[src/rtl/dmem_arbiter.sv]
// dmem_arbiter: two-port arbiter and sequencer in front of the byte-addressed
// data memory. Port 0 is the load/store unit and port 1 a secondary master.
// A winning command is registered in IDLE, driven to memory for one cycle in
// ISSUE, and acknowledged for one cycle in RESP. Misaligned and illegal-mode
// accesses are flagged when latched and never write the memory.
// Build option ARB_ROUND_ROBIN_EN: defined selects round-robin arbitration,
// undefined selects fixed priority with port 0 winning simultaneous requests.
module dmem_arbiter #(
  parameter int WIDTH = 32
) (
  input  logic             clk,
  input  logic             rst_n,
  input  logic             p0_req,
  input  logic             p0_we,
  input  logic [2:0]       p0_mode,
  input  logic [WIDTH-1:0] p0_addr,
  input  logic [WIDTH-1:0] p0_wdata,
  output logic             p0_ack,
  output logic             p0_err,
  output logic [WIDTH-1:0] p0_rdata,
  input  logic             p1_req,
  input  logic             p1_we,
  input  logic [2:0]       p1_mode,
  input  logic [WIDTH-1:0] p1_addr,
  input  logic [WIDTH-1:0] p1_wdata,
  output logic             p1_ack,
  output logic             p1_err,
  output logic [WIDTH-1:0] p1_rdata,
  output logic [2:0]       mem_modeAddr,
  output logic [WIDTH-1:0] mem_A,
  output logic [WIDTH-1:0] mem_WD,
  output logic             mem_WE,
  input  logic [WIDTH-1:0] mem_RD,
  output logic             busy
);

  typedef enum logic [1:0] {
    IDLE  = 2'd0,
    ISSUE = 2'd1,
    RESP  = 2'd2
  } state_t;

  state_t             state_q, state_d;
  logic               cmd_we_q, cmd_we_d;
  logic [2:0]         cmd_mode_q, cmd_mode_d;
  logic [WIDTH-1:0]   cmd_addr_q, cmd_addr_d;
  logic [WIDTH-1:0]   cmd_wdata_q, cmd_wdata_d;
  logic               cmd_port_q, cmd_port_d;
  logic               cmd_err_q, cmd_err_d;
  logic [WIDTH-1:0]   rdata_q, rdata_d;

  logic               grant_valid;
  logic               grant_port;
  logic               sel_we;
  logic [2:0]         sel_mode;
  logic [WIDTH-1:0]   sel_addr;
  logic [WIDTH-1:0]   sel_wdata;

  // An access is rejected for an unknown mode or a misaligned word/half address.
  function automatic logic access_error(input logic [2:0] mode, input logic [1:0] addr_lo);
    logic err;
    err = 1'b1;
    case (mode)
      3'b001:         err = (addr_lo != 2'b00);
      3'b010, 3'b100: err = addr_lo[0];
      3'b011, 3'b101: err = 1'b0;
      default:        err = 1'b1;
    endcase
    return err;
  endfunction

`ifdef ARB_ROUND_ROBIN_EN
  // Last-served port; reset value means port 0 was served last.
  logic last_q, last_d;

  // Pointer follows the winner only when a command is actually latched.
  always_comb begin
    last_d = last_q;
    if (state_q == IDLE && grant_valid) begin
      last_d = grant_port;
    end
  end

  // Round-robin pointer register.
  always_ff @(posedge clk or negedge rst_n) begin
    if (!rst_n) begin
      last_q <= 1'b0;
    end else begin
      last_q <= last_d;
    end
  end
`endif

  // Pick the winning port and steer its command fields.
  always_comb begin
    grant_valid = p0_req | p1_req;
    grant_port  = 1'b0;
    if (p0_req && p1_req) begin
`ifdef ARB_ROUND_ROBIN_EN
      grant_port = ~last_q;
`else
      grant_port = 1'b0;
`endif
    end else if (p1_req) begin
      grant_port = 1'b1;
    end
    sel_we    = grant_port ? p1_we    : p0_we;
    sel_mode  = grant_port ? p1_mode  : p0_mode;
    sel_addr  = grant_port ? p1_addr  : p0_addr;
    sel_wdata = grant_port ? p1_wdata : p0_wdata;
  end

  // Sequencer next-state: latch in IDLE, capture read data in ISSUE, ack in RESP.
  always_comb begin
    state_d     = state_q;
    cmd_we_d    = cmd_we_q;
    cmd_mode_d  = cmd_mode_q;
    cmd_addr_d  = cmd_addr_q;
    cmd_wdata_d = cmd_wdata_q;
    cmd_port_d  = cmd_port_q;
    cmd_err_d   = cmd_err_q;
    rdata_d     = rdata_q;
    case (state_q)
      IDLE: begin
        if (grant_valid) begin
          cmd_we_d    = sel_we;
          cmd_mode_d  = sel_mode;
          cmd_addr_d  = sel_addr;
          cmd_wdata_d = sel_wdata;
          cmd_port_d  = grant_port;
          cmd_err_d   = access_error(sel_mode, sel_addr[1:0]);
          state_d     = ISSUE;
        end
      end
      ISSUE: begin
        rdata_d = (cmd_we_q || cmd_err_q) ? '0 : mem_RD;
        state_d = RESP;
      end
      RESP: begin
        state_d = IDLE;
      end
      default: begin
        state_d = IDLE;
      end
    endcase
  end

  // State, command register and read-data capture.
  always_ff @(posedge clk or negedge rst_n) begin
    if (!rst_n) begin
      state_q     <= IDLE;
      cmd_we_q    <= 1'b0;
      cmd_mode_q  <= 3'b000;
      cmd_addr_q  <= '0;
      cmd_wdata_q <= '0;
      cmd_port_q  <= 1'b0;
      cmd_err_q   <= 1'b0;
      rdata_q     <= '0;
    end else begin
      state_q     <= state_d;
      cmd_we_q    <= cmd_we_d;
      cmd_mode_q  <= cmd_mode_d;
      cmd_addr_q  <= cmd_addr_d;
      cmd_wdata_q <= cmd_wdata_d;
      cmd_port_q  <= cmd_port_d;
      cmd_err_q   <= cmd_err_d;
      rdata_q     <= rdata_d;
    end
  end

  // Memory and port outputs decoded from state so reset kills them instantly.
  always_comb begin
    mem_A        = cmd_addr_q;
    mem_WD       = cmd_wdata_q;
    mem_modeAddr = cmd_mode_q;
    mem_WE       = (state_q == ISSUE) && cmd_we_q && !cmd_err_q;
    busy         = (state_q != IDLE);
    p0_ack       = (state_q == RESP) && !cmd_port_q;
    p1_ack       = (state_q == RESP) &&  cmd_port_q;
    p0_err       = p0_ack && cmd_err_q;
    p1_err       = p1_ack && cmd_err_q;
    p0_rdata     = p0_ack ? rdata_q : '0;
    p1_rdata     = p1_ack ? rdata_q : '0;
  end

endmodule

[config.mk]
export PLATFORM = ihp-sg13g2
export DESIGN_NAME = dmem_arbiter
export DESIGN_NICKNAME = d
export VERILOG_FILES = /design/src/rtl/dmem_arbiter.sv
export SDC_FILE = /design/constraint.sdc
export NUM_CORES = 1
export LEC_CHECK = 0
export ABC_AREA = 1
export CORE_ASPECT_RATIO = 0.9
export CORE_MARGIN = 20
export CORE_UTILIZATION = 55
export CTS_CLUSTER_DIAMETER = 200
export DETAILED_ROUTE_END_ITERATION = 8
export DONT_BUFFER_PORTS = 1
export GPL_ROUTABILITY_DRIVEN = 1
export PLACE_DENSITY = 0.73
export SYNTH_ARGS = -nofsm -noshare
export SYNTH_HDL_FRONTEND = slang
export SYNTH_SLANG_ARGS = --single-unit
[constraint.sdc]
create_clock -name clk -period 0.95 [get_ports clk]
set_input_delay 0.19 -clock clk [delete_from_list [all_inputs] [get_ports clk]]
set_output_delay 0.19 -clock clk [all_outputs]
set_load 0.05 [all_outputs]
==> impl_metrics.yaml, run 1 <==
detailed_routing:
  metal4_layer_wire_length_in_the_routed_design_um: 3790
  routed-via-count: 6036
  finalWirelength_um: 35800
  routedWlPerCell_um: 41.1
  first_pass_iters: 4
  drcViolationCount: 0
  detailedRoute.firstIterationViolations: 558
  detail_route.vias_per_cell: 6.95
  metal3_length_um: 13400
  metal2_length_um: 18500
  ant_nets: 0
timing:
  maxClockFrequency_mhz: 754
  timing.final.setup_violations: 172
  hold-worst-slack_ns: 0.00187
  finalCriticalPeriod_ns: 1.33
  grt_setup_unrepaired: "true"
  drv_fanout: 1
  final.setup.worst_slack_ns: -0.377
  final_hold_viol_count: 0
  tightest_slew_ns: 0.278
  maxSlewViolCount: 0
  worst_clock_skew_ns: 0.00715
  fin_crit_sh_pct: 140
  slew_headroom_pct: 88.9
floorplanning:
  io_pins: 309
  num_rows: 32
  placeable_core_area_um2: 16800
  n_tap_cell: 0
  die-area_um2: 29800
  floorplan.initialDensity_pct: 57.3
  fp.dieW_um: 180
  fp.dieH_um: 166
logic_synthesis:
  synth-seq-area-share_pct: 52.8
  post_synthesis_register_bit_count: 104
  yosys.area.top_type_share_pct: 52.8
  postSynthCellCount: 633
  synth_area_leaders: "sg13g2_dfrbpq_1 (53%), sg13g2_a22oi_1 (7.1%), sg13g2_nand2_1 (7.0%), sg13g2_a21oi_1 (6.0%), sg13g2_inv_1 (5.8%)"
  synth_area_leader_cell: "sg13g2_dfrbpq_1"
  syn-num-nets: 805
  synth.lib_cells_used.distinct: 19
  postSynth.topFlopCell: "sg13g2_dfrbpq_1"
  synth.yosys.warnings: 1
  synth_area_per_cell_um2: 15.2
  post_synth_instance_area_um2: 9650
placed_design:
  place_congestion: 0.636
  buffer_ports.inserted: 0
  detailed_place_hpwl_um: 22000
  detailedPlace.worstSlack_ns: -0.157
  numPlacedInstances: 769
global_routing:
  wire_length_of_the_first_global_routing_pass_um: 44800
  largest_net_degree_at_the_start_of_global_routing: 105
  grt_overflow_total: 0
  grt_usage_pct: 13.7
  first_global_vias: 5404
  antenna_violations_before_repair: 0
clock_tree:
  cts-htree-levels: 4
  cts_made_buffers: 17
  numClockSinks: 104
  clock_tree.root_cell: "sg13g2_buf_8"
  clock_tree_from_tritoncts: "built"
  cts_buffer_depth: 2
  source_to_sink_clock_delay_at_the_later_pin_of_the_worst_skew_pair_ns: 0.30
  clock_transition_at_path_regs_ns: 0.03
finish:
  antennaDiodeCount: 0
  layout.core_utilization_pct: 87.8
  flow.area_growth_from_synthesis_pct: 53.3
  fin_nets: 1035
  final_layout_size_suffix_gt1_share_pct: 34.1
  non_filler_instance_count_after_layout: 869
  mostFrequentLayoutCell: "sg13g2_inv_1"
  layout_common_cells: "sg13g2_inv_1 (109), sg13g2_buf_8 (108), sg13g2_dfrbpq_1 (102), sg13g2_nand2_1 (91), sg13g2_nor2_2 (71)"
worst_setup_path:
  setup.worst_path.class: "flop to output pin"
  crit_path_start_kind: "flop"
  cp.required_ns: 0.76
  timing.critical_path.fanout_max: 4
  type_of_destination_of_the_critical_path: "output pin"
  data_arrival_time_of_the_critical_path_ns: 1.14
worst_hold_path:
  hold_path.class: "input port to async pin"
run:
  cap_violations: 0
status:
  status: "complete, but fails checks"
  violations: "max-fanout violations, negative setup slack"
power:
  power.ir.vdd_worst_mv: 16.9
  static-leakage-power_nw: 334
  pwr_density_cell_nw_per_um2: 1560
==> worst paths after layout <==
path                             startpoint      endpoint  slack, ns  cells past startpoint
worst max-delay path             state_q[0]  p1_rdata[11]      -0.38                      8
worst min-delay path                  rst_n     mem_A[28]      0.002                      0
worst max register to register   state_q[1]    rdata_q[0]      -0.32                      8
worst min register to register     mem_A[0]      mem_A[0]       0.29                      2
max in group asynchronous             rst_n    mem_WD[29]       0.88                      0
min in group clk                p1_wdata[2]     mem_WD[2]       0.01                      2
==> synthesized netlist by cell type (5+ instances only) <==
master	instances
sg13g2_a21oi_1	64
sg13g2_a22oi_1	63
sg13g2_buf_2	6
sg13g2_buf_4	23
sg13g2_buf_8	13
sg13g2_dfrbpq_1	104
sg13g2_inv_1	103
sg13g2_nand2_1	93
sg13g2_nand2b_1	37
sg13g2_nand3_1	5
sg13g2_nor2_1	71
sg13g2_o21ai_1	38
==> through the flow <==
step / setup TNS (ns) / power, mW / area (um2)
floorplan: -8.30 / 14.9 / 9910
global placement: -0.412 / 16.6 / 12100
detailed placement: -3.06 / 16.9 / 12100
CTS: -29.78 / 21.2 / 13800
global route: -48.03 / 23.8 / 14800
finish: -39.19 / 23.1 / 14800
==> report_power, final <==
group	switching (mW)	total (mW)	internal (mW)
Clock	1.39	3.94	2.55
Combinational	4.31	7.86	3.55
Sequential	2.73	11.3	8.60
==> layer usage <==
metal	part of all wire, %	global-route usage (%)	vias to the layer above
Metal2	52	37.0	2971
Metal4	11	0.868	2
Metal5	0.098	0	-
Metal3	38	18.8	487
Metal1	-	-	2576
==> repair_timing <==
item	in CTS	in global routing
endpoints found under the hold margin	35	15
resized for setup	25	110
setup endpoints to repair	137	173
setup buffers	14	13
hold buffers	35	15
pin swaps	7	37
==> cell families after synthesis <==
kind of cell | count (synthesis) | share of synthesized area, %
DFF | 104 | 52.8
buffers and inverters | 153 | 13.7
AOI/OAI and AO/OA | 165 | 16.7
and+or+nand+nor | 211 | 16.8
==> critical path, cell delays in order, from the launching register on <==
cell,delay (ns)
sg13g2_dfrbpq_2,0.19
sg13g2_inv_4,0.03
sg13g2_nand2_2,0.07
sg13g2_nor2_2,0.11
sg13g2_inv_4,0.07
sg13g2_buf_8,0.10
sg13g2_buf_16,0.08
sg13g2_nor2_2,0.08
sg13g2_buf_8,0.11
==> layout make-up <==
cell class | count | area, um2
Clock inverter | 8 | 43.5
Inverter | 108 | 622
Clock buffer | 17 | 749
Sequential cell | 104 | 5100
Fill cell | 423 | 2050
Timing Repair Buffer | 256 | 4560
Multi-Input combinational cell | 376 | 3710
==> sequential cells by signal (all words and copies together) (netlist names) <==
name / count
mem_A: 32
mem_WD: 32
rdata_q: 32
mem_modeAddr: 3
state_q: 2
cmd_err_q: 1
cmd_port_q: 1
cmd_we_q: 1
(Power assumes the default switching activity.)
==> run 2: changes to the inputs <==
--- a/config.mk
+++ b/config.mk
@@ -7,7 +7,6 @@
 export LEC_CHECK = 0
 export ABC_AREA = 1
 export CORE_ASPECT_RATIO = 0.9
-export CORE_MARGIN = 20
 export CORE_UTILIZATION = 55
 export CTS_CLUSTER_DIAMETER = 200
 export DETAILED_ROUTE_END_ITERATION = 8
==> constraint.sdc (replaced) <==
create_clock -name clk -period 0.95 [get_ports clk]
set_input_delay 0.0475 -clock clk [delete_from_list [all_inputs] [get_ports clk]]
set_output_delay 0.0475 -clock clk [all_outputs]
set_load 0.05 [all_outputs]
==> run 2 against run 1 <==
The flow now stops in global routing (5_1_grt); synthesized area is the same; synthesized cell count did not move.
==> impl_metrics.yaml, run 2 <==
status:
  failed_stage: "global routing (5_1_grt)"
  status: "did not finish"
  error_line: "[ERROR DPL-0033] detailed placement checks failed during check placement."
floorplanning:
  fp.dieW_um: 175
  fp.dieH_um: 161
  num_rows: 32
  floorplan.initialDensity_pct: 57.3
  io_pins: 309
logic_synthesis:
  synth.yosys.warnings: 1
  synth.lib_cells_used.distinct: 19
  yosysMostFrequentCell: "sg13g2_dfrbpq_1"
  synth_area_leader_cell: "sg13g2_dfrbpq_1"
  post_synth_instance_area_um2: 9650
  synth_area_leaders: "sg13g2_dfrbpq_1 (53%), sg13g2_a22oi_1 (7.1%), sg13g2_nand2_1 (7.0%), sg13g2_a21oi_1 (6.0%), sg13g2_inv_1 (5.8%)"
  ys_top_cells_by_count: "sg13g2_dfrbpq_1 (104), sg13g2_inv_1 (103), sg13g2_nand2_1 (93)"
  post_synthesis_register_bit_count: 104
  postSynth.topFlopCell: "sg13g2_dfrbpq_1"
  yosys.area.top_type_share_pct: 52.8
  postSynthCellCount: 633
  syn-num-nets: 805
  synth_area_per_cell_um2: 15.2
  synth-seq-area-share_pct: 52.8
placed_design:
  place_congestion: 0.616
  detailed_place_hpwl_um: 21200
  instance_area_at_placement_um2: 11900
  buffer_ports.inserted: 0
clock_tree:
  cts_buffer_depth: 2
  numClockSinks: 104
  cts-htree-levels: 4
  cts_made_buffers: 17
  clock_tree.root_cell: "sg13g2_buf_8"
timing:
  postGrtWorstEndpoint: "p0_rdata[29]"
  worst_endpoint_kind: "top-level output"
global_routing:
  largest_net_degree_at_the_start_of_global_routing: 105
  antenna_violations_before_repair: 0
-- run 2: cell counts after synthesis --
Identical to the previous run, type by type.
-- run 2: cell families after synthesis --
group / after synthesis / share of synthesized area [%]
and+or+nand+nor: 211 / 16.8
AOI/OAI and AO/OA: 165 / 16.7
buffers and inverters: 153 / 13.7
DFF: 104 / 52.8
-- run 2: stage by stage --
stage	instances	hold slack (ns)	setup slack [ns]	TNS, ns
floorplan	633	0.145	-0.137	-8.47
global placement	808	0.150	0.00550	0
detailed placement	808	0.153	-0.0621	-0.758
CTS	1012	-0.125	-0.192	-10.19
-- run 2: timing repair --
action | CTS
pin swaps | 9
setup buffers | 13
setup endpoints to repair | 115
cloned | 0
hold buffers | 167
hold endpoints to repair | 204
resized for setup | 112
==> run 3: changes to the inputs <==
==> config.mk (replaced) <==
export PLATFORM = ihp-sg13g2
export DESIGN_NAME = dmem_arbiter
export DESIGN_NICKNAME = d
export VERILOG_FILES = /design/src/rtl/dmem_arbiter.sv
export SDC_FILE = /design/constraint.sdc
export NUM_CORES = 1
export LEC_CHECK = 0
export ABC_AREA = 1
export CORE_UTILIZATION = 40
export DETAILED_ROUTE_END_ITERATION = 8
export DONT_BUFFER_PORTS = 1
export GPL_ROUTABILITY_DRIVEN = 1
export PLACE_DENSITY_LB_ADDON = 0.15
export SYNTH_ARGS = -nofsm -noshare
export SYNTH_HDL_FRONTEND = slang
export SYNTH_SLANG_ARGS = --single-unit
==> run 3 against run 2 <==
The flow now finishes, with violations (negative hold slack, max-fanout violations, negative setup slack).
==> impl_metrics.yaml, run 3 (synthesized netlist as in run 1, its figures left out) <==
status:
  violations: "negative hold slack, max-fanout violations, negative setup slack"
  status: "complete, but fails checks"
floorplanning:
  fp.dieH_um: 190
  n_tap_cell: 0
  num_rows: 40
  placeable_core_area_um2: 23400
  io_pins: 309
  die-area_um2: 36200
  fp.dieW_um: 190
  floorplan.initialDensity_pct: 41.2
timing:
  worst_clock_skew_ns: 0.00271
  timing.final.setup_violations: 141
  maxSlewViolCount: 0
  hold-worst-slack_ns: -0.136
  slew_headroom_pct: 89.6
  grt_setup_unrepaired: "true"
  finalCriticalPeriod_ns: 1.14
  fin_crit_sh_pct: 120
  tightest_slew_ns: 0.260
  maxClockFrequency_mhz: 879
  final_hold_viol_count: 104
  final.setup.worst_slack_ns: -0.188
  drv_fanout: 1
finish:
  flow.area_growth_from_synthesis_pct: 66.7
  final_layout_size_suffix_gt1_share_pct: 21.0
  layout_common_cells: "sg13g2_dlygate4sd3_1 (170), sg13g2_buf_1 (119), sg13g2_inv_1 (110), sg13g2_dfrbpq_1 (102), sg13g2_nand2_1 (92)"
  non_filler_instance_count_after_layout: 1018
  mostFrequentLayoutCell: "sg13g2_dlygate4sd3_1"
  fin_nets: 1184
  antennaDiodeCount: 0
worst_setup_path:
  timing.critical_path.fanout_max: 8
  setup.worst_path.class: "flop to output pin"
  cp_slowest_stage_delay_ns: 0.18
  critPathTopFamily: "buffers and inverters"
  crit-reg2reg-launch: "state_q[0]"
  worst-path-stages: 7
  critPathLaunch: "state_q[0]"
  worst_path_max_delay_cell: "sg13g2_dfrbpq_2"
  worst-r2r-cell-count: 8
  cp_cell_sequence: "inv_2, nand2_2, nor2_2, inv_4, buf_8, nor2_2, buf_8"
  crit_path_start_kind: "flop"
  type_of_destination_of_the_critical_path: "output pin"
  data_arrival_time_of_the_critical_path_ns: 1.09
  reg2reg_setup_slack_ns: -0.15
  worstSetupEndpoint: "p0_err"
  worstReg2RegEnd: "mem_A[27]"
  critical_path.n_buffers_inverters: 4
  cp.required_ns: 0.90
detailed_routing:
  first_pass_iters: 4
  metal2_length_um: 16300
  detailedRoute.firstIterationViolations: 390
  routedWlPerCell_um: 30.5
  finalWirelength_um: 31000
  routed-via-count: 5816
  ant_nets: 0
  detail_route.vias_per_cell: 5.71
  metal3_length_um: 13200
  drcViolationCount: 0
  metal4_layer_wire_length_in_the_routed_design_um: 1440
clock_tree:
  cts_hold_repair.buffers: 170
  cts-htree-levels: 4
  clock_tree_from_tritoncts: "built"
  cts_made_buffers: 17
  clock_transition_at_path_regs_ns: 0.03
  clock_tree.root_cell: "sg13g2_buf_8"
  numClockSinks: 104
  source_to_sink_clock_delay_at_the_later_pin_of_the_worst_skew_pair_ns: 0.29
  cts_buffer_depth: 2
global_routing:
  grt_usage_pct: 11.2
  grt_overflow_total: 0
  antenna_violations_before_repair: 0
  largest_net_degree_at_the_start_of_global_routing: 105
  wire_length_of_the_first_global_routing_pass_um: 45700
  first_global_vias: 6073
power:
  power_frac_comb_pct: 40.5
  pwr_density_cell_nw_per_um2: 1360
  p_switching_mw: 7.63
  static-leakage-power_nw: 655
  power_frac_seq_pct: 42.0
  p_sw_share_pct: 35.0
  power.ir.vdd_worst_mv: 26.4
  internal_power_mw: 14.2
  design_power_total_mw: 21.8
  power.clock.fraction_pct: 17.5
placed_design:
  buffer_ports.inserted: 0
  detailed_place_hpwl_um: 21400
  numPlacedInstances: 809
  detailedPlace.worstSlack_ns: -0.0716
  place_congestion: 0.634
worst_hold_path:
  hold_path.class: "input port to async pin"
run:
  cap_violations: 0
## run 3: cell type report
class                           count  area [um2]
Inverter                          108         613
Timing Repair Buffer              405        6080
Sequential cell                   104        5100
Clock inverter                      8        43.5
Multi-Input combinational cell    376        3490
Fill cell                        1008        7360
Clock buffer                       17         749
## run 3: what timing repair did
| action | in CTS | in global routing |
|---|---|---|
| setup buffers | 11 | 5 |
| endpoints found under the hold margin | 204 | 64 |
| endpoints found under the setup margin | 132 | 165 |
| pin swaps | 4 | 3 |
| gates resized for setup | 97 | 15 |
## run 3: worst min path at each step
stage,from,to,slack [ns],cells past startpoint
6_report,rst_n,mem_A[30],-0.14,0
5_1_grt,rst_n,mem_A[30],-0.13,0
4_1_cts,rst_n,mem_A[30],-0.12,0
3_5_place_dp,mem_RD[10],rdata_q[10],0.15,2
3_3_place_gp,mem_RD[21],rdata_q[21],0.15,2
2_1_floorplan,rst_n,cmd_err_q,0.14,0
## run 3: power by group through the flow
stage / combinational (mW) / sequential (mW) / clock (mW)
detailed placement: 7.63 / 9.14 / 0
CTS: 8.57 / 9.14 / 3.89
finish: 8.84 / 9.17 / 3.82
global route: 9.39 / 9.30 / 4.03
floorplan: 3.32 / 11.3 / 0
global placement: 7.46 / 9.13 / 0
## run 3: layer usage
| metal | vias up | global-route usage [%] | part of all wire (%) |
|---|---|---|---|
| Metal1 | 2869 | - | - |
| Metal2 | 2722 | 28.3 | 53 |
| Metal3 | 223 | 17.0 | 43 |
| Metal4 | 2 | 0.651 | 4.6 |
| Metal5 | - | 0 | 0.0064 |
## run 3: stage by stage
step / setup TNS (ns) / hold slack [ns] / util [%] / area, um2
after global placement: -0.00772 / 0.149 / 50.7 / 11900
final: -14.42 / -0.136 / 68.6 / 16100
after detailed placement: -1.25 / 0.151 / 50.7 / 11900
after floorplan: -8.47 / 0.145 / - / 9650
after CTS: -14.35 / -0.118 / 68.1 / 16000
after global routing: -27.66 / -0.129 / 68.6 / 16100
==> run 4: changes to the inputs <==
--- a/config.mk
+++ b/config.mk
@@ -7,6 +7,7 @@
 export LEC_CHECK = 0
 export ABC_AREA = 1
 export CORE_UTILIZATION = 40
+export CTS_BUF_LIST = sg13g2_buf_4
 export DETAILED_ROUTE_END_ITERATION = 8
 export DONT_BUFFER_PORTS = 1
 export GPL_ROUTABILITY_DRIVEN = 1
==> run 4 against run 3 <==
The flow still finishes with violations (negative hold slack, max-fanout violations, negative setup slack); core utilization grew 2.7 points; worst hold slack worse by 0.0070 ns; via count grew 3.6%; final area rose by 3.9%; first-iteration DRC count increased by 21%; clock-buffer cell count did not move; total power decreased by 1.0%; fmax shrank 2.0%; register-to-register slack about the same; clock power down 57%; non-clock buffer count increased by 9; combinational power rose by 22%; critical path type unchanged; critical endpoint is now p1_rdata[4]; largest cell class unchanged.
==> impl_metrics.yaml, run 4 (synthesized netlist as in run 1, its figures left out) <==
status:
  status: "complete, but fails checks"
  violations: "negative hold slack, max-fanout violations, negative setup slack"
clock_tree:
  clock_tree.root_cell: "sg13g2_buf_4"
  cts_made_buffers: 17
  clock_transition_at_path_regs_ns: 0.05
  clock_tree_from_tritoncts: "built"
  cts-htree-levels: 4
  numClockSinks: 104
  cts_hold_repair.buffers: 170
  source_to_sink_clock_delay_at_the_later_pin_of_the_worst_skew_pair_ns: 0.30
  cts_buffer_depth: 2
floorplanning:
  num_rows: 40
  floorplan.initialDensity_pct: 41.2
  die-area_um2: 36200
  fp.dieH_um: 190
  io_pins: 309
  placeable_core_area_um2: 23400
  fp.dieW_um: 190
  n_tap_cell: 0
worst_setup_path:
  timing.critical_path.mode_cell: "sg13g2_nor2_2"
  type_of_destination_of_the_critical_path: "output pin"
  setup.worst_path.class: "flop to output pin"
  crit_path_start_kind: "flop"
  worst-path-stages: 7
  cp_cell_sequence: "inv_2, nand2_2, nor2_2, inv_8, buf_16, nor2_2, buf_8"
  data_arrival_time_of_the_critical_path_ns: 1.11
  crit-reg2reg-launch: "state_q[1]"
  critical_path.n_buffers_inverters: 4
  worst_path_max_delay_cell: "sg13g2_dfrbpq_2"
  timing.critical_path.fanout_max: 8
  cp_slowest_stage_delay_ns: 0.19
  worst-r2r-cell-count: 9
  worstReg2RegEnd: "mem_WD[24]"
  critPathTopFamily: "buffers and inverters"
  cp.required_ns: 0.90
  reg2reg_setup_slack_ns: -0.16
detailed_routing:
  routed-via-count: 6023
  first_pass_iters: 4
  ant_nets: 0
  metal2_length_um: 17700
  detailedRoute.firstIterationViolations: 470
  drcViolationCount: 0
  finalWirelength_um: 32900
  detail_route.vias_per_cell: 5.86
  routedWlPerCell_um: 32.0
  metal4_layer_wire_length_in_the_routed_design_um: 1580
  metal3_length_um: 13700
timing:
  maxSlewViolCount: 0
  slew_headroom_pct: 89.3
  setup-tns-final_ns: -19.83
  grt_setup_unrepaired: "true"
  maxClockFrequency_mhz: 861
  fin_crit_sh_pct: 122
  finalCriticalPeriod_ns: 1.16
  final_hold_viol_count: 104
  worst_clock_skew_ns: 0.00478
  hold-worst-slack_ns: -0.143
  final.setup.worst_slack_ns: -0.211
  drv_fanout: 1
  timing.final.setup_violations: 167
  tightest_slew_ns: 0.269
worst_hold_path:
  hold_path.class: "input port to async pin"
finish:
  multi_input_gate_area_in_the_final_layout_um2: 3800
  antennaDiodeCount: 0
  final_layout_size_suffix_gt1_share_pct: 29.4
  flow.area_growth_from_synthesis_pct: 73.1
  layout_common_cells: "sg13g2_dlygate4sd3_1 (170), sg13g2_buf_8 (111), sg13g2_inv_1 (109), sg13g2_dfrbpq_1 (101), sg13g2_buf_1 (99)"
  fill_cells: 934
  mostFrequentLayoutCell: "sg13g2_dlygate4sd3_1"
  register_area_um2: 5100
  fin_nets: 1193
power:
  power.ir.vdd_worst_mv: 25.3
  pwr_density_cell_nw_per_um2: 1290
  static-leakage-power_nw: 638
global_routing:
  grt_usage_pct: 11.4
  first_global_vias: 6157
  grt_overflow_total: 0
  antenna_violations_before_repair: 0
  largest_net_degree_at_the_start_of_global_routing: 105
  wire_length_of_the_first_global_routing_pass_um: 46600
placed_design:
  detailed_place_hpwl_um: 21400
  place_congestion: 0.634
  buffer_ports.inserted: 0
run:
  cap_violations: 0
[run 4: cell types whose count changed in the layout (fill, tap and decap cells not counted), sizes merged]
cell,change
buf,+9
[run 4: worst reg2reg max path: cells and delay by family (launching register included)]
kind / cells / stage delay (ns)
AND/OR/NAND/NOR: 1 / 0.03
buffers and inverters: 5 / 0.53
AO/OA/AOI/OAI: 3 / 0.22
flip-flops: 1 / 0.20
[run 4: layer usage]
layer | track usage, % | vias to the layer above | share of wire (%)
Metal2 | 29.3 | 2898 | 54
Metal4 | 0.541 | 0 | 4.8
Metal5 | 0 | - | 0
Metal1 | - | 2885 | -
Metal3 | 17.2 | 240 | 42
[run 4: layout make-up]
type	instances	share of cell area [%]
timing repair buffer	414	41.2
clock inverter	8	0.261
multi-input combinational	376	22.7
inverter	108	3.79
clock buffer	17	1.48
sequential	104	30.5
[run 4: worst max-delay path by stage]
| stage | from | end | slack [ns] |
|---|---|---|---|
| after floorplan | state_q[1] | p0_rdata[10] | -0.14 |
| after global placement | state_q[1] | mem_WD[29] | -0.004 |
| after detailed placement | state_q[1] | mem_WD[12] | -0.07 |
| after CTS | state_q[0] | p0_rdata[30] | -0.18 |
| after global routing | state_q[0] | p0_rdata[0] | -0.29 |
| final | state_q[0] | p1_rdata[4] | -0.21 |
[run 4: timing repair]
action / CTS / global route
resized for setup: 135 / 116
setup buffers: 16 / 10
endpoints found under the hold margin: 204 / 102
pin swaps: 8 / 33
setup endpoints to repair: 131 / 168
[run 4: report_power, final]
part / internal, mW / total, mW / switching [mW]
clock network: 0.681 / 1.64 / 0.959
logic: 4.53 / 10.8 / 6.29
registers: 8.56 / 9.15 / 0.588
total: 13.8 / 21.6 / 7.84
[run 4: stage by stage]
stage               setup slack, ns  area (um2)  std cells  util (%)  total power [mW]
global route                 -0.292       16700       1027      71.2              22.5
floorplan                    -0.137        9650        633         -              14.6
CTS                          -0.182       15700       1019      67.1              19.8
finish                       -0.211       16700       1027      71.2              21.6
global placement           -0.00401       11900        809      50.7              16.6
detailed placement          -0.0716       11900        809      50.7              16.8
